[config.mk]
export PLATFORM = ihp-sg13g2
export DESIGN_NAME = switch_frame_receiver_flat
export DESIGN_NICKNAME = d
export VERILOG_FILES = /design/src/rtl/switch_pkg.sv /design/src/rtl/switch_frame_receiver_if.sv /design/src/rtl/switch_rx_parity_acc.sv /design/src/rtl/switch_frame_receiver.sv /design/src/flat_wrapper.sv
export SDC_FILE = /design/constraint.sdc
export NUM_CORES = 1
export LEC_CHECK = 0
export BUFFER_PORTS_ARGS = -buffer_cell sg13g2_buf_1
export CORE_ASPECT_RATIO = 1.4
export CORE_MARGIN = 25
export CORE_UTILIZATION = 38
export DETAILED_ROUTE_END_ITERATION = 6
export HOLD_SLACK_MARGIN = 0.1
export RECOVER_POWER = 25
export SLEW_MARGIN = 20
export SYNTH_ARGS = -nofsm -noshare
export SYNTH_HDL_FRONTEND = slang
export SYNTH_HIERARCHICAL = 1
export SYNTH_SLANG_ARGS = --single-unit
[constraint.sdc]
create_clock -name clock -period 1.1 [get_ports clock]
set_input_delay 0.11 -clock clock [delete_from_list [all_inputs] [get_ports clock]]
set_output_delay 0.11 -clock clock [all_outputs]
set_load 0.02 [all_outputs]
[src/rtl/switch_pkg.sv]
`default_nettype none
// ============================================================================
// Module  : switch_pkg
// Brief   : Frame delimiters and FSM/error encodings shared by the receiver.
// Rev     : 1.0 - initial release
// ============================================================================
package switch_pkg;

    localparam logic [7:0] SOF_BYTE = 8'h55;
    localparam logic [7:0] EOF_BYTE = 8'hAA;

    typedef enum logic [2:0] {
        RX_IDLE      = 3'd0,
        RX_DA        = 3'd1,
        RX_SA        = 3'd2,
        RX_LEN       = 3'd3,
        RX_PAYLOAD   = 3'd4,
        RX_PARITY    = 3'd5,
        RX_EOF       = 3'd6,
        RX_ERR_FLUSH = 3'd7
    } rx_state_e;

    typedef enum logic [1:0] {
        ERR_OK         = 2'd0,
        ERR_BAD_LEN    = 2'd1,
        ERR_BAD_PARITY = 2'd2,
        ERR_BAD_EOF    = 2'd3
    } rx_err_e;

endpackage
`default_nettype wire

[src/rtl/switch_frame_receiver_if.sv]
`default_nettype none
// ============================================================================
// Module  : switch_frame_receiver_if
// Brief   : Byte input and parsed-frame outputs of the switch frame receiver.
// Rev     : 1.0 - initial release
// ============================================================================
interface switch_frame_receiver_if;

    logic [7:0] data_in;
    logic       sw_enable_in;
    logic       read_out;
    logic [7:0] da_out;
    logic [7:0] sa_out;
    logic [7:0] length_out;
    logic [7:0] payload_data;
    logic       payload_valid;
    logic       payload_last;
    logic       frame_done;
    logic [1:0] err_code;
    logic       busy;

    modport master (
        output data_in, sw_enable_in,
        input  read_out, da_out, sa_out, length_out, payload_data,
               payload_valid, payload_last, frame_done, err_code, busy
    );

    modport slave (
        input  data_in, sw_enable_in,
        output read_out, da_out, sa_out, length_out, payload_data,
               payload_valid, payload_last, frame_done, err_code, busy
    );

endinterface
`default_nettype wire

[src/rtl/switch_rx_parity_acc.sv]
`default_nettype none
// ============================================================================
// Module  : switch_rx_parity_acc
// Brief   : Running 8-bit XOR of accepted header/payload bytes.
// Rev     : 1.0 - initial release
// ============================================================================
module switch_rx_parity_acc (
    input  logic       clock,
    input  logic       reset_n,
    input  logic       clear_i,
    input  logic       enable_i,
    input  logic [7:0] byte_i,
    output logic [7:0] acc_o
);

    logic [7:0] acc_q;

    always_ff @(posedge clock or negedge reset_n) begin
        if (!reset_n) begin
            acc_q <= 8'h00;
        end else if (clear_i) begin
            acc_q <= 8'h00;
        end else if (enable_i) begin
            acc_q <= acc_q ^ byte_i;
        end
    end

    assign acc_o = acc_q;

endmodule
`default_nettype wire

[src/rtl/switch_frame_receiver.sv]
`default_nettype none
// ============================================================================
// Module  : switch_frame_receiver
// Brief   : SOF/DA/SA/LEN/PAYLOAD/PARITY/EOF frame parser with registered
//           outputs. Parity checking is built only with SWITCH_RX_PARITY_CHECK_EN.
// Rev     : 1.0 - initial release
// ============================================================================
module switch_frame_receiver
    import switch_pkg::*;
#(
    parameter int MAX_LEN = 255
) (
    input  logic                  clock,
    input  logic                  reset_n,
    switch_frame_receiver_if.slave bus
);

    localparam logic [2:0] S_IDLE      = 3'(RX_IDLE);
    localparam logic [2:0] S_DA        = 3'(RX_DA);
    localparam logic [2:0] S_SA        = 3'(RX_SA);
    localparam logic [2:0] S_LEN       = 3'(RX_LEN);
    localparam logic [2:0] S_PAYLOAD   = 3'(RX_PAYLOAD);
    localparam logic [2:0] S_PARITY    = 3'(RX_PARITY);
    localparam logic [2:0] S_EOF       = 3'(RX_EOF);
    localparam logic [2:0] S_ERR_FLUSH = 3'(RX_ERR_FLUSH);
    // One bit wider than LENGTH so MAX_LEN = 255 still compares meaningfully.
    localparam logic [8:0] C_MAX_LEN   = 9'(MAX_LEN);

    logic [2:0] state_q, state_d;
    logic [7:0] cnt_q, cnt_d;
    logic [7:0] da_q, da_d;
    logic [7:0] sa_q, sa_d;
    logic [7:0] len_q, len_d;
    logic [7:0] pdata_q, pdata_d;
    logic       pvalid_q, pvalid_d;
    logic       plast_q, plast_d;
    logic       done_q, done_d;
    logic       read_q, read_d;
    logic [1:0] err_q, err_d;
    logic       perr_q, perr_d;
    logic       busy_q;

    logic [7:0] w_byte;
    logic       w_en;
    logic       w_par_mismatch;

    assign w_byte = bus.data_in;
    assign w_en   = bus.sw_enable_in;

`ifdef SWITCH_RX_PARITY_CHECK_EN
    logic       w_acc_clear;
    logic       w_acc_en;
    logic [7:0] w_acc;

    assign w_acc_clear = w_en && (state_q == S_IDLE) && (w_byte == SOF_BYTE);
    assign w_acc_en    = w_en && ((state_q == S_DA) || (state_q == S_SA) ||
                                  (state_q == S_LEN) || (state_q == S_PAYLOAD));

    if (1) begin : g_parity_acc
        switch_rx_parity_acc u_acc (
            .clock    (clock),
            .reset_n  (reset_n),
            .clear_i  (w_acc_clear),
            .enable_i (w_acc_en),
            .byte_i   (w_byte),
            .acc_o    (w_acc)
        );
    end

    assign w_par_mismatch = (w_byte != w_acc);
`else
    assign w_par_mismatch = 1'b0;
`endif

    always_comb begin
        state_d  = state_q;
        cnt_d    = cnt_q;
        da_d     = da_q;
        sa_d     = sa_q;
        len_d    = len_q;
        pdata_d  = pdata_q;
        perr_d   = perr_q;
        pvalid_d = 1'b0;
        plast_d  = 1'b0;
        done_d   = 1'b0;
        read_d   = 1'b0;
        err_d    = ERR_OK;
        if (w_en) begin
            case (state_q)
                S_IDLE: begin
                    if (w_byte == SOF_BYTE) begin
                        state_d = S_DA;
                        perr_d  = 1'b0;
                    end
                end
                S_DA: begin
                    da_d    = w_byte;
                    state_d = S_SA;
                end
                S_SA: begin
                    sa_d    = w_byte;
                    state_d = S_LEN;
                end
                S_LEN: begin
                    len_d = w_byte;
                    cnt_d = w_byte;
                    if (w_byte == 8'd0) begin
                        state_d = S_PARITY;
                    end else if ({1'b0, w_byte} > C_MAX_LEN) begin
                        state_d = S_ERR_FLUSH;
                    end else begin
                        state_d = S_PAYLOAD;
                    end
                end
                S_PAYLOAD: begin
                    pvalid_d = 1'b1;
                    pdata_d  = w_byte;
                    plast_d  = (cnt_q == 8'd1);
                    cnt_d    = cnt_q - 8'd1;
                    if (cnt_q == 8'd1) begin
                        state_d = S_PARITY;
                    end
                end
                S_PARITY: begin
                    perr_d  = w_par_mismatch;
                    state_d = S_EOF;
                end
                S_EOF: begin
                    done_d  = 1'b1;
                    state_d = S_IDLE;
                    // A bad terminator outranks a latched parity mismatch.
                    if (w_byte != EOF_BYTE) begin
                        err_d = ERR_BAD_EOF;
                    end else if (perr_q) begin
                        err_d = ERR_BAD_PARITY;
                    end else begin
                        read_d = 1'b1;
                    end
                end
                S_ERR_FLUSH: begin
                    if (w_byte == EOF_BYTE) begin
                        done_d  = 1'b1;
                        err_d   = ERR_BAD_LEN;
                        state_d = S_IDLE;
                    end
                end
                default: state_d = S_IDLE;
            endcase
        end
    end

    always_ff @(posedge clock or negedge reset_n) begin
        if (!reset_n) begin
            state_q  <= S_IDLE;
            cnt_q    <= 8'h00;
            da_q     <= 8'h00;
            sa_q     <= 8'h00;
            len_q    <= 8'h00;
            pdata_q  <= 8'h00;
            pvalid_q <= 1'b0;
            plast_q  <= 1'b0;
            done_q   <= 1'b0;
            read_q   <= 1'b0;
            err_q    <= 2'd0;
            perr_q   <= 1'b0;
            busy_q   <= 1'b0;
        end else begin
            state_q  <= state_d;
            cnt_q    <= cnt_d;
            da_q     <= da_d;
            sa_q     <= sa_d;
            len_q    <= len_d;
            pdata_q  <= pdata_d;
            pvalid_q <= pvalid_d;
            plast_q  <= plast_d;
            done_q   <= done_d;
            read_q   <= read_d;
            err_q    <= err_d;
            perr_q   <= perr_d;
            busy_q   <= (state_d != S_IDLE);
        end
    end

    assign bus.read_out      = read_q;
    assign bus.da_out        = da_q;
    assign bus.sa_out        = sa_q;
    assign bus.length_out    = len_q;
    assign bus.payload_data  = pdata_q;
    assign bus.payload_valid = pvalid_q;
    assign bus.payload_last  = plast_q;
    assign bus.frame_done    = done_q;
    assign bus.err_code      = err_q;
    assign bus.busy          = busy_q;

endmodule
`default_nettype wire

[src/flat_wrapper.sv]
// flat-port wrapper written by rule: the top's interface ports become plain ports
module switch_frame_receiver_flat import switch_pkg::*;
#(
    parameter int MAX_LEN = 255
)
  (clock, reset_n, bus_data_in, bus_sw_enable_in, bus_read_out, bus_da_out, bus_sa_out, bus_length_out, bus_payload_data, bus_payload_valid, bus_payload_last, bus_frame_done, bus_err_code, bus_busy);
  switch_frame_receiver_if bus_i ();
  input  logic clock;
  input  logic reset_n;
  input wire logic [$bits(bus_i.data_in)-1:0] bus_data_in;
  input wire logic [$bits(bus_i.sw_enable_in)-1:0] bus_sw_enable_in;
  output wire logic [$bits(bus_i.read_out)-1:0] bus_read_out;
  output wire logic [$bits(bus_i.da_out)-1:0] bus_da_out;
  output wire logic [$bits(bus_i.sa_out)-1:0] bus_sa_out;
  output wire logic [$bits(bus_i.length_out)-1:0] bus_length_out;
  output wire logic [$bits(bus_i.payload_data)-1:0] bus_payload_data;
  output wire logic [$bits(bus_i.payload_valid)-1:0] bus_payload_valid;
  output wire logic [$bits(bus_i.payload_last)-1:0] bus_payload_last;
  output wire logic [$bits(bus_i.frame_done)-1:0] bus_frame_done;
  output wire logic [$bits(bus_i.err_code)-1:0] bus_err_code;
  output wire logic [$bits(bus_i.busy)-1:0] bus_busy;
  assign bus_i.data_in = bus_data_in;
  assign bus_i.sw_enable_in = bus_sw_enable_in;
  assign bus_read_out = bus_i.read_out;
  assign bus_da_out = bus_i.da_out;
  assign bus_sa_out = bus_i.sa_out;
  assign bus_length_out = bus_i.length_out;
  assign bus_payload_data = bus_i.payload_data;
  assign bus_payload_valid = bus_i.payload_valid;
  assign bus_payload_last = bus_i.payload_last;
  assign bus_frame_done = bus_i.frame_done;
  assign bus_err_code = bus_i.err_code;
  assign bus_busy = bus_i.busy;
  switch_frame_receiver #(.MAX_LEN(MAX_LEN)) u_core (.clock(clock), .reset_n(reset_n), .bus(bus_i));
endmodule
[ihp-sg13g2_excerpts/config.mk]
# From ihp-sg13g2/config.mk (excerpt)
# The design's config.mk overrides what is set with ?=.
export DONT_USE_CELLS += \
sg13g2_lgcp_1 \
sg13g2_sighold \
sg13g2_slgcp_1 \
sg13g2_dfrbp_2
export CORE_MARGIN ?= 17.5
export PLACE_DENSITY ?= 0.65
export MIN_ROUTING_LAYER    ?= Metal2
export MAX_ROUTING_LAYER    ?= Metal5
[ihp-sg13g2_excerpts/tech.lef]
# From ihp-sg13g2/lef/sg13g2_tech.lef (excerpt)
LAYER Metal1
  TYPE ROUTING ;
  DIRECTION HORIZONTAL ;
  PITCH 0.42 ;
  WIDTH 0.16 ;
END Metal1
LAYER Metal2
  TYPE ROUTING ;
  DIRECTION VERTICAL ;
  PITCH 0.48 ;
  WIDTH 0.20 ;
END Metal2
LAYER Metal3
  TYPE ROUTING ;
  DIRECTION HORIZONTAL ;
  PITCH 0.42 ;
  WIDTH 0.20 ;
END Metal3
LAYER Metal4
  TYPE ROUTING ;
  DIRECTION VERTICAL ;
  PITCH 0.48 ;
  WIDTH 0.20 ;
END Metal4
LAYER Metal5
  TYPE ROUTING ;
  DIRECTION HORIZONTAL ;
  PITCH 0.42 ;
  WIDTH 0.20 ;
END Metal5
# From ihp-sg13g2/lef/sg13g2_stdcell.lef (excerpt)
SITE CoreSite
  CLASS CORE ;
  SIZE 0.48 BY 3.78 ;
END CoreSite
[ihp-sg13g2_excerpts/setRC.tcl]
# From ihp-sg13g2/setRC.tcl (excerpt)
# kohm/um and pF/um, for estimates until the routed wires are extracted.
set_layer_rc -layer Metal2 -resistance 2.53519E-03 -capacitance 1.69121E-04
set_layer_rc -layer Metal3 -resistance 1.54329E-03 -capacitance 1.82832E-04
set_layer_rc -layer Metal4 -resistance 6.31424E-04 -capacitance 1.66454E-04
set_layer_rc -layer Metal5 -resistance 6.84051E-04 -capacitance 8.57431E-05
set_wire_rc -signal -resistance 2.07259E-03 -capacitance 1.73072E-04
set_wire_rc -clock -resistance 2.48603E-03 -capacitance 1.44812E-04
[ihp-sg13g2_excerpts/cells.lib]
/* Excerpt of the cell library that the flow read, with its values unchanged. It holds, for a
   selection of cell families, the type with the most total area after synthesis of run 1. It also
   covers part of the worst setup path after layout of run 1. Some of that path's arcs have their
   delay table, in full. Other cells, attributes and tables are omitted. */
/* ihp-sg13g2/lib/sg13g2_stdcell_typ_1p20V_25C.lib */
library (sg13g2_stdcell_typ_1p20V_25C) {
  delay_model : table_lookup;
  capacitive_load_unit (1,pf);
  leakage_power_unit : "1pW";
  time_unit : "1ns";
  voltage_unit : "1V";
  nom_temperature : 25;
  nom_voltage : 1.2;
  operating_conditions (sg13g2_stdcell_typ_1p20V_25C) {
    process : 1;
    temperature : 25;
    voltage : 1.2;
  }
  lu_table_template (TIMING_DELAY_7x7ds1) {
    variable_1 : input_net_transition;
    variable_2 : total_output_net_capacitance;
  }
  cell (sg13g2_a21o_1) {
    area : 12.7008;
    cell_leakage_power : 158.296;
    pin (X) {
      direction : "output";
      function : "((A1*A2)+B1)";
      max_capacitance : 0.3;
    }
    pin (A1) {
      direction : "input";
      capacitance : 0.00271758;
      rise_capacitance : 0.00270998;
      fall_capacitance : 0.00272519;
    }
    pin (A2) {
      direction : "input";
      capacitance : 0.00280734;
      rise_capacitance : 0.00285139;
      fall_capacitance : 0.00276328;
    }
    pin (B1) {
      direction : "input";
      capacitance : 0.00263163;
      rise_capacitance : 0.00269596;
      fall_capacitance : 0.00256731;
    }
  }
  cell (sg13g2_a21oi_2) {
    area : 14.5152;
    pin (Y) {
      direction : "output";
      function : "!((A1*A2)+B1)";
      max_capacitance : 0.6;
      timing () {
        related_pin : "A2";
        timing_sense : negative_unate;
        timing_type : combinational;
        cell_fall (TIMING_DELAY_7x7ds1) {
          index_1 ("0.0186, 0.0966, 0.174, 0.3294, 0.6408, 1.263, 2.5074");
          index_2 ("0.001, 0.0468, 0.078, 0.1296, 0.216, 0.36, 0.6");
          values ( \
            "0.0407251, 0.137925, 0.202065, 0.307787, 0.48467, 0.778815, 1.269", \
            "0.0687005, 0.175312, 0.239961, 0.345859, 0.522582, 0.817359, 1.30722", \
            "0.0866366, 0.20758, 0.274904, 0.381935, 0.558917, 0.853367, 1.34405", \
            "0.11129, 0.26087, 0.336004, 0.449969, 0.630277, 0.925324, 1.41572", \
            "0.144108, 0.344108, 0.436008, 0.566609, 0.763178, 1.06845, 1.56157", \
            "0.187736, 0.467709, 0.587161, 0.751876, 0.984449, 1.32542, 1.84446", \
            "0.247789, 0.635837, 0.80511, 1.02643, 1.32488, 1.7403, 2.3329" \
          );
        }
      }
    }
    pin (A1) {
      direction : "input";
      capacitance : 0.00581304;
      rise_capacitance : 0.00575811;
      fall_capacitance : 0.00586796;
    }
    pin (A2) {
      direction : "input";
      capacitance : 0.00608028;
      rise_capacitance : 0.00617136;
      fall_capacitance : 0.0059892;
    }
    pin (B1) {
      direction : "input";
      capacitance : 0.00564011;
      rise_capacitance : 0.00578165;
      fall_capacitance : 0.00549856;
    }
  }
  cell (sg13g2_dfrbpq_1) {
    area : 48.9888;
    cell_leakage_power : 510.516;
    pin (Q) {
      direction : "output";
      function : "IQ";
      max_capacitance : 0.3;
    }
    pin (CLK) {
      direction : "input";
      capacitance : 0.00276968;
      rise_capacitance : 0.00296935;
      fall_capacitance : 0.00253673;
    }
    pin (D) {
      direction : "input";
      capacitance : 0.00141962;
      rise_capacitance : 0.00140953;
      fall_capacitance : 0.00142972;
    }
    pin (RESET_B) {
      direction : "input";
      capacitance : 0.00508666;
      rise_capacitance : 0.00509659;
      fall_capacitance : 0.00507838;
    }
    ff (IQ,IQN) {
      clear : "RESET_B'";
      clocked_on : "CLK";
      next_state : "D";
    }
  }
  cell (sg13g2_dlygate4sd3_1) {
    area : 16.3296;
    pin (X) {
      direction : "output";
      function : "A";
      max_capacitance : 0.3;
      timing () {
        related_pin : "A";
        timing_sense : positive_unate;
        timing_type : combinational;
        cell_rise (TIMING_DELAY_7x7ds1) {
          index_1 ("0.0186, 0.0966, 0.174, 0.3294, 0.6408, 1.263, 2.5074");
          index_2 ("0.001, 0.0234, 0.039, 0.0648, 0.108, 0.18, 0.3");
          values ( \
            "0.345051, 0.422955, 0.467798, 0.540285, 0.660611, 0.859992, 1.19218", \
            "0.385669, 0.463611, 0.508373, 0.581009, 0.70106, 0.900757, 1.23277", \
            "0.415674, 0.493533, 0.53849, 0.610883, 0.731079, 0.930462, 1.26296", \
            "0.461351, 0.539393, 0.584227, 0.656789, 0.776793, 0.976513, 1.30874", \
            "0.528205, 0.60632, 0.651133, 0.723748, 0.843957, 1.04332, 1.37549", \
            "0.623385, 0.701443, 0.746487, 0.818748, 0.938895, 1.13876, 1.4709", \
            "0.743936, 0.822147, 0.867085, 0.939523, 1.05976, 1.25922, 1.59155" \
          );
        }
      }
    }
    pin (A) {
      direction : "input";
      capacitance : 0.00150175;
      rise_capacitance : 0.00148316;
      fall_capacitance : 0.00152035;
    }
  }
  cell (sg13g2_mux2_1) {
    area : 18.144;
    cell_leakage_power : 246.339;
    pin (X) {
      direction : "output";
      function : "(!S*A0)+(S*A1)";
      max_capacitance : 0.3;
    }
    pin (A0) {
      direction : "input";
      capacitance : 0.00278055;
      rise_capacitance : 0.00282301;
      fall_capacitance : 0.00273808;
    }
    pin (A1) {
      direction : "input";
      capacitance : 0.00288461;
      rise_capacitance : 0.0029269;
      fall_capacitance : 0.00284232;
    }
    pin (S) {
      direction : "input";
      capacitance : 0.00505031;
      rise_capacitance : 0.00509659;
      fall_capacitance : 0.00500403;
    }
  }
  cell (sg13g2_nand2_1) {
    area : 7.2576;
    cell_leakage_power : 81.2456;
    pin (Y) {
      direction : "output";
      function : "!(A*B)";
      max_capacitance : 0.3;
    }
    pin (A) {
      direction : "input";
      capacitance : 0.00288593;
      rise_capacitance : 0.00292764;
      fall_capacitance : 0.00284422;
    }
    pin (B) {
      direction : "input";
      capacitance : 0.00297812;
      rise_capacitance : 0.00309603;
      fall_capacitance : 0.0028602;
    }
  }
  cell (sg13g2_nand4_1) {
    area : 10.8864;
    pin (Y) {
      direction : "output";
      function : "!(A*B*C*D)";
      max_capacitance : 0.3;
      timing () {
        related_pin : "D";
        timing_sense : negative_unate;
        timing_type : combinational;
        cell_fall (TIMING_DELAY_7x7ds1) {
          index_1 ("0.0186, 0.0966, 0.174, 0.3294, 0.6408, 1.263, 2.5074");
          index_2 ("0.001, 0.0234, 0.039, 0.0648, 0.108, 0.18, 0.3");
          values ( \
            "0.0829563, 0.26089, 0.383439, 0.585524, 0.924268, 1.4886, 2.429", \
            "0.108794, 0.289985, 0.412895, 0.615797, 0.954387, 1.51909, 2.45905", \
            "0.1265, 0.313436, 0.436884, 0.639755, 0.978807, 1.54337, 2.48389", \
            "0.15249, 0.354015, 0.480567, 0.684932, 1.02435, 1.58912, 2.53059", \
            "0.187634, 0.422377, 0.557601, 0.77073, 1.11463, 1.68012, 2.62139", \
            "0.228723, 0.531543, 0.685669, 0.918641, 1.28188, 1.86062, 2.80524", \
            "0.284925, 0.693449, 0.885356, 1.15815, 1.56272, 2.18255, 3.1595" \
          );
        }
      }
    }
    pin (A) {
      direction : "input";
      capacitance : 0.00287103;
      rise_capacitance : 0.00290247;
      fall_capacitance : 0.00283958;
    }
    pin (B) {
      direction : "input";
      capacitance : 0.00301034;
      rise_capacitance : 0.00310698;
      fall_capacitance : 0.00291369;
    }
    pin (C) {
      direction : "input";
      capacitance : 0.00302907;
      rise_capacitance : 0.00313842;
      fall_capacitance : 0.00291972;
    }
    pin (D) {
      direction : "input";
      capacitance : 0.00299934;
      rise_capacitance : 0.00312127;
      fall_capacitance : 0.00287742;
    }
  }
  cell (sg13g2_o21ai_1) {
    area : 9.072;
    cell_leakage_power : 126.64;
    pin (Y) {
      direction : "output";
      function : "!((A1+A2)*B1)";
      max_capacitance : 0.3;
    }
    pin (A1) {
      direction : "input";
      capacitance : 0.00337155;
      rise_capacitance : 0.00346418;
      fall_capacitance : 0.00327892;
    }
    pin (A2) {
      direction : "input";
      capacitance : 0.0033406;
      rise_capacitance : 0.00352754;
      fall_capacitance : 0.00315366;
    }
    pin (B1) {
      direction : "input";
      capacitance : 0.00320963;
      rise_capacitance : 0.00329962;
      fall_capacitance : 0.00311964;
    }
  }
}
Cells and area after synthesis of run 1, for the excerpt's cell types
{"cell_type": "dfrbpq_1", "count": 50, "total_area_um2": 2449.4}
{"cell_type": "mux2_1", "count": 25, "total_area_um2": 453.6}
{"cell_type": "o21ai_1", "count": 23, "total_area_um2": 208.7}
{"cell_type": "nand2_1", "count": 18, "total_area_um2": 130.6}
{"cell_type": "a21o_1", "count": 7, "total_area_um2": 88.9}
{"cell_type": "nand4_1", "count": 4, "total_area_um2": 43.5}
{"cell_type": "a21oi_2", "count": 1, "total_area_um2": 14.5}
{"cell_type": "types not in the excerpt (24)", "count": 71, "total_area_um2": 707.4}
{"cell_type": "total", "count": 199, "total_area_um2": 4096.7}

Slew, load and delay along the final worst setup path of run 1
Loads are pin plus wire capacitance. Wire resistance can move a delay away from a plain table lookup.
{"block": "layout_launch", "path_type": "input-to-reg", "input_arrival_ns": 0.1100}
{"cell_type": "dlygate4sd3_1", "pins": "A -> X", "edges": "rise -> rise", "input_wire_delay_ns": 0.0000, "input_transition_ns": 0.0001, "fanout": 1, "load_cap_pF": 0.0031, "arc_delay_ns": 0.3428}
{"cell_type": "buf_1", "pins": "A -> X", "edges": "rise -> rise", "input_wire_delay_ns": 0.0000, "input_transition_ns": 0.0350, "fanout": 4, "load_cap_pF": 0.0183, "arc_delay_ns": 0.1072}
{"cell_type": "and4_1", "pins": "D -> X", "edges": "rise -> rise", "input_wire_delay_ns": 0.0003, "input_transition_ns": 0.0820, "fanout": 4, "load_cap_pF": 0.0256, "arc_delay_ns": 0.2517}
{"cell_type": "a21oi_2", "pins": "A2 -> Y", "edges": "rise -> fall", "input_wire_delay_ns": 0.0006, "input_transition_ns": 0.1223, "fanout": 4, "load_cap_pF": 0.0155, "arc_delay_ns": 0.1098}
{"cell_type": "nand3_1", "pins": "C -> Y", "edges": "fall -> rise", "input_wire_delay_ns": 0.0002, "input_transition_ns": 0.1029, "fanout": 1, "load_cap_pF": 0.0036, "arc_delay_ns": 0.0724}
{"cell_type": "nand4_1", "pins": "D -> Y", "edges": "rise -> fall", "input_wire_delay_ns": 0.0000, "input_transition_ns": 0.0503, "fanout": 1, "load_cap_pF": 0.0068, "arc_delay_ns": 0.1398}
{"block": "layout_capture", "arrival_time_ns": 1.1350, "required_time_ns": 1.1951, "slack_ns": 0.0601}

==> results of run 1 <==
-- through the flow --
stage	instances	utilization (%)
after floorplan	199	-
after CTS	290	45.8
after global placement	275	44.3
after detailed placement	275	44.3
after global routing	292	46.1
final	292	46.1
-- state kept, by name, indices dropped and copies added, names as in the netlist --
| register | cells |
|---|---|
| u_core/bus.busy | 1 |
| u_core/bus.err_code | 2 |
| u_core/bus.length_out | 8 |
| u_core/bus.payload_last | 1 |
| u_core/bus.frame_done | 1 |
| u_core/bus.read_out | 1 |
| u_core/state_q | 3 |
| u_core/bus.payload_valid | 1 |
| u_core/cnt_q | 8 |
| u_core/bus.payload_data | 8 |
| u_core/bus.sa_out | 8 |
| u_core/bus.da_out | 8 |
-- critical path: stages --
cell           delay, ps
dlygate4sd3_1        340
buf_1                110
and4_1               250
a21oi_2              110
nand3_1               70
nand4_1              140
-- power by group through the flow --
stage	logic, mW	clock network [mW]	registers (mW)
4_1_cts	1.93	0.734	3.79
5_1_grt	2.11	0.807	3.86
2_1_floorplan	0.943	0	4.09
3_5_place_dp	1.91	0	3.83
6_report	1.91	0.712	3.79
3_3_place_gp	1.91	0	3.81
-- worst paths after layout --
kind                                       startpoint  depth (start not counted)                         end
hold / removal                         bus_data_in[2]                          2    u_core/bus.length_out[2]
hold reg to reg            u_core/bus.payload_data[4]                          2  u_core/bus.payload_data[4]
setup / recovery                       bus_data_in[7]                          6           u_core/state_q[0]
min in group asynchronous                     reset_n                          1        u_core/bus.da_out[4]
max in group asynchronous                     reset_n                          3  u_core/bus.payload_data[1]
setup reg to reg                    u_core/state_q[2]                          5             u_core/cnt_q[3]
-- area by class of cell --
| cell class | count | area (sq um) |
|---|---|---|
| Multi-Input combinational cell | 128 | 1480 |
| Fill cell | 647 | 5670 |
| Timing Repair Buffer | 86 | 679 |
| Inverter | 13 | 72.6 |
| Clock buffer | 9 | 131 |
| Sequential cell | 50 | 2450 |
| Clock inverter | 6 | 32.7 |
-- synthesized netlist by cell type, types with 2 or more instances --
cell	instances	share of area, %
dfrbpq_1	50	60
mux2_1	25	11
o21ai_1	23	5.1
nand2_1	18	3.2
inv_1	12	1.6
a21o_1	7	2.2
a22oi_1	7	1.9
nand3_1	6	1.3
nor2_1	6	1.1
nor3_1	6	1.3
and2_1	4	0.89
buf_2	4	0.89
nand4_1	4	1.1
a21oi_1	3	0.66
and3_1	2	0.62
and4_1	2	0.71
buf_8	2	1.2
nor2b_2	2	0.62
nor4_1	2	0.53
nor4_2	2	1.1
or4_1	2	0.71
-- routing by layer --
| layer | vias up | share of wire [%] | wire length (um) |
|---|---|---|---|
| Metal5 | - | 0 | 0 |
| Metal4 | 0 | 1.7 | 144 |
| Metal3 | 29 | 43 | 3640 |
| Metal2 | 815 | 55 | 4680 |
| Metal1 | 936 | - | - |
-- logic make-up (layout without fill, tap and decap cells) --
kind of cell           after synthesis  count (layout)  synth area share (%)
AO/OA/AOI/OAI                       42              42                  10.5
AND/OR/NAND/NOR                     61              61                  14.3
buffers and inverters               21             114                  4.34
flip-flops                          50              50                  59.8
multiplexers                        25              25                  11.1
-- timing repair --
action	in CTS	in global routing
hold buffers	0	1
hold endpoints to repair	0	1
gates resized for setup	0	3
endpoints found under the setup margin	0	9
setup buffers	0	1
-- layout by cell type (no fill, tap or decap), drive strengths merged, types with 6 or more instances in the layout --
cell type and instances:
buf 94, dfrbpq 50, mux2 25, o21ai 23, inv 19, nand2 19
a22oi 7, a21o 7, nor2 7, nor3 6, nand3 6
==> flow_metrics.env, run 1 <==
export IMPL_status="completed"
export IMPL_seqPwrFrac_pct=59.1
export IMPL_use_metal3_pct=7.53
export IMPL_net_switching_power_mw=1.82
export IMPL_slew_headroom_pct=88.6
export IMPL_path_max_fanout=4
export IMPL_cts_sinks=50
export IMPL_drc=0
export IMPL_drt_initial_drc_count=148
export IMPL_skew_ps=6.99
export IMPL_overflow=0
export IMPL_grt_metal2_usage_pct=13.1
export IMPL_synthesis_area_sq_um=4100
export IMPL_hold_viol=0
export IMPL_final_cell_area_sq_um=4840
export IMPL_first_global_vias=1837
export IMPL_ys_seq_area_share_pct=59.8
export IMPL_synth_seq_cells=50
export IMPL_drive_gt1_share_pct=8.90
export IMPL_wl_per_cell_um=29.0
export IMPL_arrival_ps=1130
export IMPL_cap_violations=0
export IMPL_drt_wl_total_mm=8.46
export IMPL_dp_hpwl_mm=6.79
export IMPL_hold_class="in -> reg"
export IMPL_grt_pass1_wl_mm=13.0
export IMPL_worstSetupStartpointType="input port"
export IMPL_p_leak_nw=373
export IMPL_sw_frac_of_total_pct=28.4
export IMPL_busiest_layer="Metal2"
export IMPL_die_area_sq_um=23800
export IMPL_design_core_area_sq_um=10500
export IMPL_fin_ws_ps=60.1
export IMPL_first_pass_iters=4
export IMPL_viasPerCell=6.10
export IMPL_grt_max_degree=9
export IMPL_die_w_um=138
export IMPL_power_share_clock_pct=11.1
export IMPL_period_share_pct=94.5
export IMPL_clkLatencyLatePin_ps=230
export IMPL_internal_power_mw=4.59
export IMPL_clockBufferDepth=2
export IMPL_antenna_cells=0
export IMPL_antenna_found_initial=0
export IMPL_htreeDepth=3
export IMPL_cp_end_kind="register"
export IMPL_fin_hold_ws_ps=128
export IMPL_pin_count=50
export IMPL_cts_tree="done"
export IMPL_drv_fanout=0
export IMPL_reg2reg_slack_ps=90
export IMPL_place_ws_ps=71.6
export IMPL_required_ps=1200
export IMPL_vias=1780
export IMPL_gp_congestion=0.486
export IMPL_maxSlewViolCount=0
export IMPL_yosysUniqueCellTypes=31
export IMPL_drtAntennaViolNets=0
export IMPL_rsz0062_at_grt="false"
export IMPL_setup_viol=0
export IMPL_initial_utilization_pct=39.0
export IMPL_crit_type="in -> reg"
export IMPL_clkTransAtPathRegs_ps=50
export IMPL_ys_flop_type="dfrbpq_1"
export IMPL_area_growth_syn_to_layout_pct=18.2
export IMPL_placed_area_sq_um=4650
export IMPL_finalPower_mw=6.41
export IMPL_comb_power_share_pct=29.8
export IMPL_syn_nets=210
export IMPL_nets=299
export IMPL_yosysWarnings=4
export IMPL_portBuffers=49
export IMPL_max_freq_mhz=962
export IMPL_n_tap_cell=0
export IMPL_rows=32
export IMPL_worst_pin_slew_ps=286
export IMPL_cts_made_buffers=9
export IMPL_grt_usage_pct=5.00
export IMPL_dieHeight_um=173
export IMPL_syn_area_per_cell_sq_um=20.6
export IMPL_irDropWorstVdd_mv=19.0
export IMPL_powerDensity_nw_per_um2=1320
export IMPL_root_buffer="buf_4"
export IMPL_fin_crit_ps=1040
export IMPL_metal4_usage_pct=0
export IMPL_postSynthCellCount=199
export IMPL_finalSetupTns_ps=0
(Power assumes the default switching activity.)
==> run 2: changes to the inputs <==
--- a/config.mk
+++ b/config.mk
@@ -6,13 +6,13 @@
 export NUM_CORES = 1
 export LEC_CHECK = 0
 export BUFFER_PORTS_ARGS = -buffer_cell sg13g2_buf_1
-export CORE_ASPECT_RATIO = 1.4
+export CAP_MARGIN = 20
+export CORE_ASPECT_RATIO = 1.1
 export CORE_MARGIN = 25
 export CORE_UTILIZATION = 38
 export DETAILED_ROUTE_END_ITERATION = 6
 export HOLD_SLACK_MARGIN = 0.1
 export RECOVER_POWER = 25
-export SLEW_MARGIN = 20
 export SYNTH_ARGS = -nofsm -noshare
 export SYNTH_HDL_FRONTEND = slang
 export SYNTH_HIERARCHICAL = 1
==> run 2 against run 1 <==
Net effect: routed wire length increased by 0.20%; flip-flop and latch count unchanged; clock power grew 1%; utilization barely moved.
==> flow_metrics.env, run 2 (synthesis results as in run 1) <==
export IMPL_status="completed"
export IMPL_cts_made_buffers=9
export IMPL_grt_pass1_wl_mm=13.1
export IMPL_dp_hpwl_mm=6.73
export IMPL_portBuffers=49
export IMPL_antenna_found_initial=0
export IMPL_irDropWorstVdd_mv=8.77
export IMPL_n_tap_cell=0
export IMPL_cts_sinks=50
export IMPL_clkLatencyLatePin_ps=230
export IMPL_drc=0
export IMPL_die_w_um=149
export IMPL_htreeDepth=3
export IMPL_drt_wl_total_mm=8.48
export IMPL_maxSlewViolCount=0
export IMPL_gp_congestion=0.486
export IMPL_skew_ps=7.32
export IMPL_net_switching_power_mw=1.83
export IMPL_fin_crit_ps=1030
export IMPL_die_area_sq_um=23700
export IMPL_period_share_pct=93.6
export IMPL_first_global_vias=1865
export IMPL_hold_viol=0
export IMPL_first_pass_iters=4
export IMPL_worstSetupStartpointType="register"
export IMPL_grt_max_degree=9
export IMPL_seqPwrFrac_pct=59.5
export IMPL_path_max_fanout=7
export IMPL_cp_end_kind="register"
export IMPL_clockBufferDepth=2
export IMPL_sw_frac_of_total_pct=28.5
export IMPL_rows=28
export IMPL_power_share_clock_pct=11.2
export IMPL_rsz0062_at_grt="false"
export IMPL_grt_usage_pct=5.04
export IMPL_powerDensity_nw_per_um2=1340
export IMPL_worst_pin_slew_ps=338
export IMPL_final_cell_area_sq_um=4800
export IMPL_required_ps=1200
export IMPL_viasPerCell=6.19
export IMPL_antenna_cells=0
export IMPL_clkTransAtPathRegs_ps=50
export IMPL_cap_violations=0
export IMPL_comb_power_share_pct=29.3
export IMPL_placed_area_sq_um=4650
export IMPL_hold_class="in -> reg"
export IMPL_slew_headroom_pct=86.5
export IMPL_wl_metal2_mm=4.61
export IMPL_cts_tree="done"
export IMPL_max_freq_mhz=972
export IMPL_arrival_ps=1130
export IMPL_layout_common_cells="buf_1 (78), dfrbpq_1 (48), mux2_1 (25), o21ai_1 (23)"
export IMPL_initial_utilization_pct=39.3
export IMPL_vias=1796
export IMPL_wl_per_cell_um=29.2
export IMPL_crit_type="reg -> reg"
export IMPL_pin_count=50
export IMPL_drtAntennaViolNets=0
export IMPL_wl_metal4_um=68
export IMPL_root_buffer="buf_4"
export IMPL_final_common_cell="buf_1"
export IMPL_nets=297
export IMPL_drt_initial_drc_count=80
export IMPL_metal3_length_mm=3.81
export IMPL_dieHeight_um=159
export IMPL_drive_gt1_share_pct=8.97
export IMPL_p_leak_nw=376
export IMPL_drv_fanout=0
export IMPL_finalSetupTns_ps=0
export IMPL_area_growth_syn_to_layout_pct=17.1
export IMPL_setup_viol=0
export IMPL_overflow=0
export IMPL_design_core_area_sq_um=10400
export IMPL_internal_power_mw=4.58
export IMPL_final_core_util_pct=46.1
[run 2: changes by cell type in the layout (fill, tap and decap cells not counted), sizes merged]
cell  previous run  this run
buf             94        92
[run 2: area by class of cell]
cell class / count / area, sq um
Fill cell: 607 / 5620
Sequential cell: 50 / 2450
Multi-Input combinational cell: 128 / 1480
Timing Repair Buffer: 84 / 633
Clock buffer: 9 / 131
Inverter: 13 / 72.6
Clock inverter: 6 / 32.7
[run 2: routing by layer]
layer,track usage (%),vias to the layer above,share of wire (%)
Metal1,-,927,-
Metal2,12.8,845,54
Metal3,7.88,24,45
Metal4,0,0,0.80
Metal5,0,-,0
[run 2: through the flow]
stage | power, mW | hold slack [ps] | setup WS (ps) | instances
detailed placement | 5.72 | 274 | 13.2 | 273
global placement | 5.68 | 271 | 56.6 | 273
finish | 6.41 | 119 | 70.8 | 290
CTS | 6.44 | 105 | 21.5 | 288
floorplan | 5.04 | 207 | 143 | 199
global route | 6.76 | 111 | 11.7 | 290
[run 2: critical path, stage by stage, from the launching register on]
cell      delay, ps
dfrbpq_2        240
nor2b_2         170
a22oi_1         120
buf_1           130
a21o_1          120
a221oi_1        110
[run 2: timing repair]
item,in CTS,in global routing
hold buffers,0,1
endpoints found under the setup margin,0,15
endpoints found under the hold margin,0,1
setup buffers,0,1
gates resized for setup,0,5
[run 2: final timing paths]
check / startpoint / endpoint / slack (ps) / depth (start not counted)
setup / recovery: u_core/state_q[2] / u_core/cnt_q[7] / 70 / 5
hold / removal: bus_data_in[3] / u_core/bus.sa_out[3] / 120 / 2
setup reg to reg: u_core/state_q[2] / u_core/cnt_q[7] / 70 / 5
hold reg to reg: u_core/bus.payload_data[4] / u_core/bus.payload_data[4] / 290 / 2
max in group asynchronous: reset_n / u_core/bus.frame_done / 380 / 3
min in group asynchronous: reset_n / u_core/bus.length_out[3] / 160 / 1
[run 2: power groups by stage]
stage	Combinational (mW)	Clock [mW]	Sequential, mW
after floorplan	0.943	0	4.09
after global placement	1.86	0	3.83
after detailed placement	1.89	0	3.83
after CTS	1.89	0.736	3.81
after global routing	2.07	0.816	3.88
final	1.88	0.721	3.81
==> run 3: changes to the inputs <==
--- a/config.mk
+++ b/config.mk
@@ -9,9 +9,10 @@
 export CAP_MARGIN = 20
 export CORE_ASPECT_RATIO = 1.1
 export CORE_MARGIN = 25
-export CORE_UTILIZATION = 38
+export CORE_UTILIZATION = 50
 export DETAILED_ROUTE_END_ITERATION = 6
 export HOLD_SLACK_MARGIN = 0.1
+export PLACE_DENSITY = 0.75
 export RECOVER_POWER = 25
 export SYNTH_ARGS = -nofsm -noshare
 export SYNTH_HDL_FRONTEND = slang
==> run 3 against run 2 <==
Net effect: critical path depth unchanged; combinational power up 2%; first-iteration DRC count up 29%; die area down 17%; highest routed layer is now Metal5; count of clock-buffer cells in the layout unchanged; via count up 1.3%; largest cell class unchanged.
==> flow_metrics.env, run 3 (synthesis results as in run 1) <==
export IMPL_arrival_ps=1190
export IMPL_slew_headroom_pct=89.7
export IMPL_hold_class="in -> reg"
export IMPL_clkTransAtPathRegs_ps=50
export IMPL_htreeDepth=3
export IMPL_portBuffers=49
export IMPL_place_ws_ps=52.4
export IMPL_drt_initial_drc_count=103
export IMPL_first_pass_iters=4
export IMPL_grt_usage_pct=5.70
export IMPL_initial_utilization_pct=52.9
export IMPL_drv_fanout=0
export IMPL_final_common_cell="buf_1"
export IMPL_finalPower_mw=6.41
export IMPL_period_share_pct=98.0
export IMPL_hold_viol=0
export IMPL_finalSetupTns_ps=0
export IMPL_required_ps=1210
export IMPL_cts_tree="done"
export IMPL_root_buffer="buf_4"
export IMPL_cp_end_kind="register"
export IMPL_final_core_util_pct=62.3
export IMPL_antenna_cells=0
export IMPL_skew_ps=7.93
export IMPL_fin_crit_ps=1080
export IMPL_drive_gt1_share_pct=8.90
export IMPL_fin_ws_ps=22.1
export IMPL_drt_wl_total_mm=8.13
export IMPL_final_cell_area_sq_um=4830
export IMPL_dieHeight_um=145
export IMPL_ff_latch_area_sq_um=2450
export IMPL_multi_input_area_sq_um=1480
export IMPL_maxSlewViolCount=0
export IMPL_max_freq_mhz=928
export IMPL_nets=299
export IMPL_irDropWorstVdd_mv=11.1
export IMPL_status="completed"
export IMPL_overflow=0
export IMPL_first_global_vias=1850
export IMPL_grt_max_degree=9
export IMPL_crit_type="reg -> reg"
export IMPL_rsz0062_at_grt="true"
export IMPL_rows=24
export IMPL_fill_cells=407
export IMPL_clkLatencyLatePin_ps=230
export IMPL_wl_metal4_um=230
export IMPL_dp_hpwl_mm=6.51
export IMPL_setup_viol=0
export IMPL_p_leak_nw=205
export IMPL_metal3_length_mm=3.52
export IMPL_path_max_fanout=6
export IMPL_worstSetupStartpointType="register"
export IMPL_clockBufferDepth=2
export IMPL_cts_sinks=50
export IMPL_grt_pass1_wl_mm=12.3
export IMPL_area_growth_syn_to_layout_pct=17.8
export IMPL_design_core_area_sq_um=7750
export IMPL_placed_area_sq_um=4670
export IMPL_die_area_sq_um=19800
export IMPL_powerDensity_nw_per_um2=1330
export IMPL_die_w_um=136
export IMPL_drc=0
export IMPL_gp_congestion=0.476
export IMPL_n_tap_cell=0
export IMPL_layout_common_cells="buf_1 (79), dfrbpq_1 (50), mux2_1 (25), o21ai_1 (23), nand2_1 (18)"
export IMPL_wl_per_cell_um=27.8
export IMPL_vias=1819
export IMPL_drtAntennaViolNets=0
export IMPL_viasPerCell=6.23
export IMPL_antenna_found_initial=0
export IMPL_worst_pin_slew_ps=257
export IMPL_cap_violations=0
export IMPL_wl_metal2_mm=4.38
export IMPL_pin_count=50
export IMPL_cts_made_buffers=9
==> run 3: per-layer routing <==
layer   share of wire (%)  GRT usage [%]
Metal2                 54           14.4
Metal3                 43           8.87
Metal4                2.8              0
Metal5              0.012              0
==> run 3: timing repair <==
| item | CTS | global route |
|---|---|---|
| gates resized for setup | 0 | 4 |
| hold buffers | 1 | 0 |
| setup endpoints to repair | 0 | 12 |
| setup buffers | 0 | 2 |
| endpoints found under the hold margin | 1 | 0 |
==> run 3: stage by stage <==
step           hold WS, ps  instances
6_report               125        292
5_1_grt                107        292
4_1_cts                112        290
3_5_place_dp           274        274
3_3_place_gp           270        274
2_1_floorplan          207        199
==> run 3: final timing paths <==
path                            slack [ps]                        from                    endpoint  cells after the start
worst max-delay path                    20           u_core/state_q[1]        u_core/bus.sa_out[6]                      5
worst min-delay path                   120              bus_data_in[5]        u_core/bus.sa_out[5]                      2
worst max register to register          20           u_core/state_q[1]        u_core/bus.sa_out[6]                      5
worst min register to register         290  u_core/bus.payload_data[7]  u_core/bus.payload_data[7]                      2
max in group asynchronous              410                     reset_n    u_core/bus.length_out[1]                      3
min in group asynchronous              160                     reset_n         u_core/bus.read_out                      1
==> run 3: final cells by class <==
| type | instances | share of cell area, % |
|---|---|---|
| clock buffers | 9 | 2.71 |
| flip-flops and latches | 50 | 50.7 |
| clock inverters | 6 | 0.676 |
| inverters | 13 | 1.54 |
| repair buffers | 86 | 13.8 |
| multi-input cells | 128 | 30.6 |
==> run 3: worst max-delay path, cell delays in order, from the launching register on <==
cell and delay [ps]:
dfrbpq_1 250, and2_1 190, nand3_1 180, buf_1 120, buf_1 90, mux2_1 130
==> run 3: report_power, final <==
group          internal, mW  switching (mW)
registers              3.49           0.301
clock network         0.318           0.380
logic                 0.787            1.13
total                  4.60            1.81
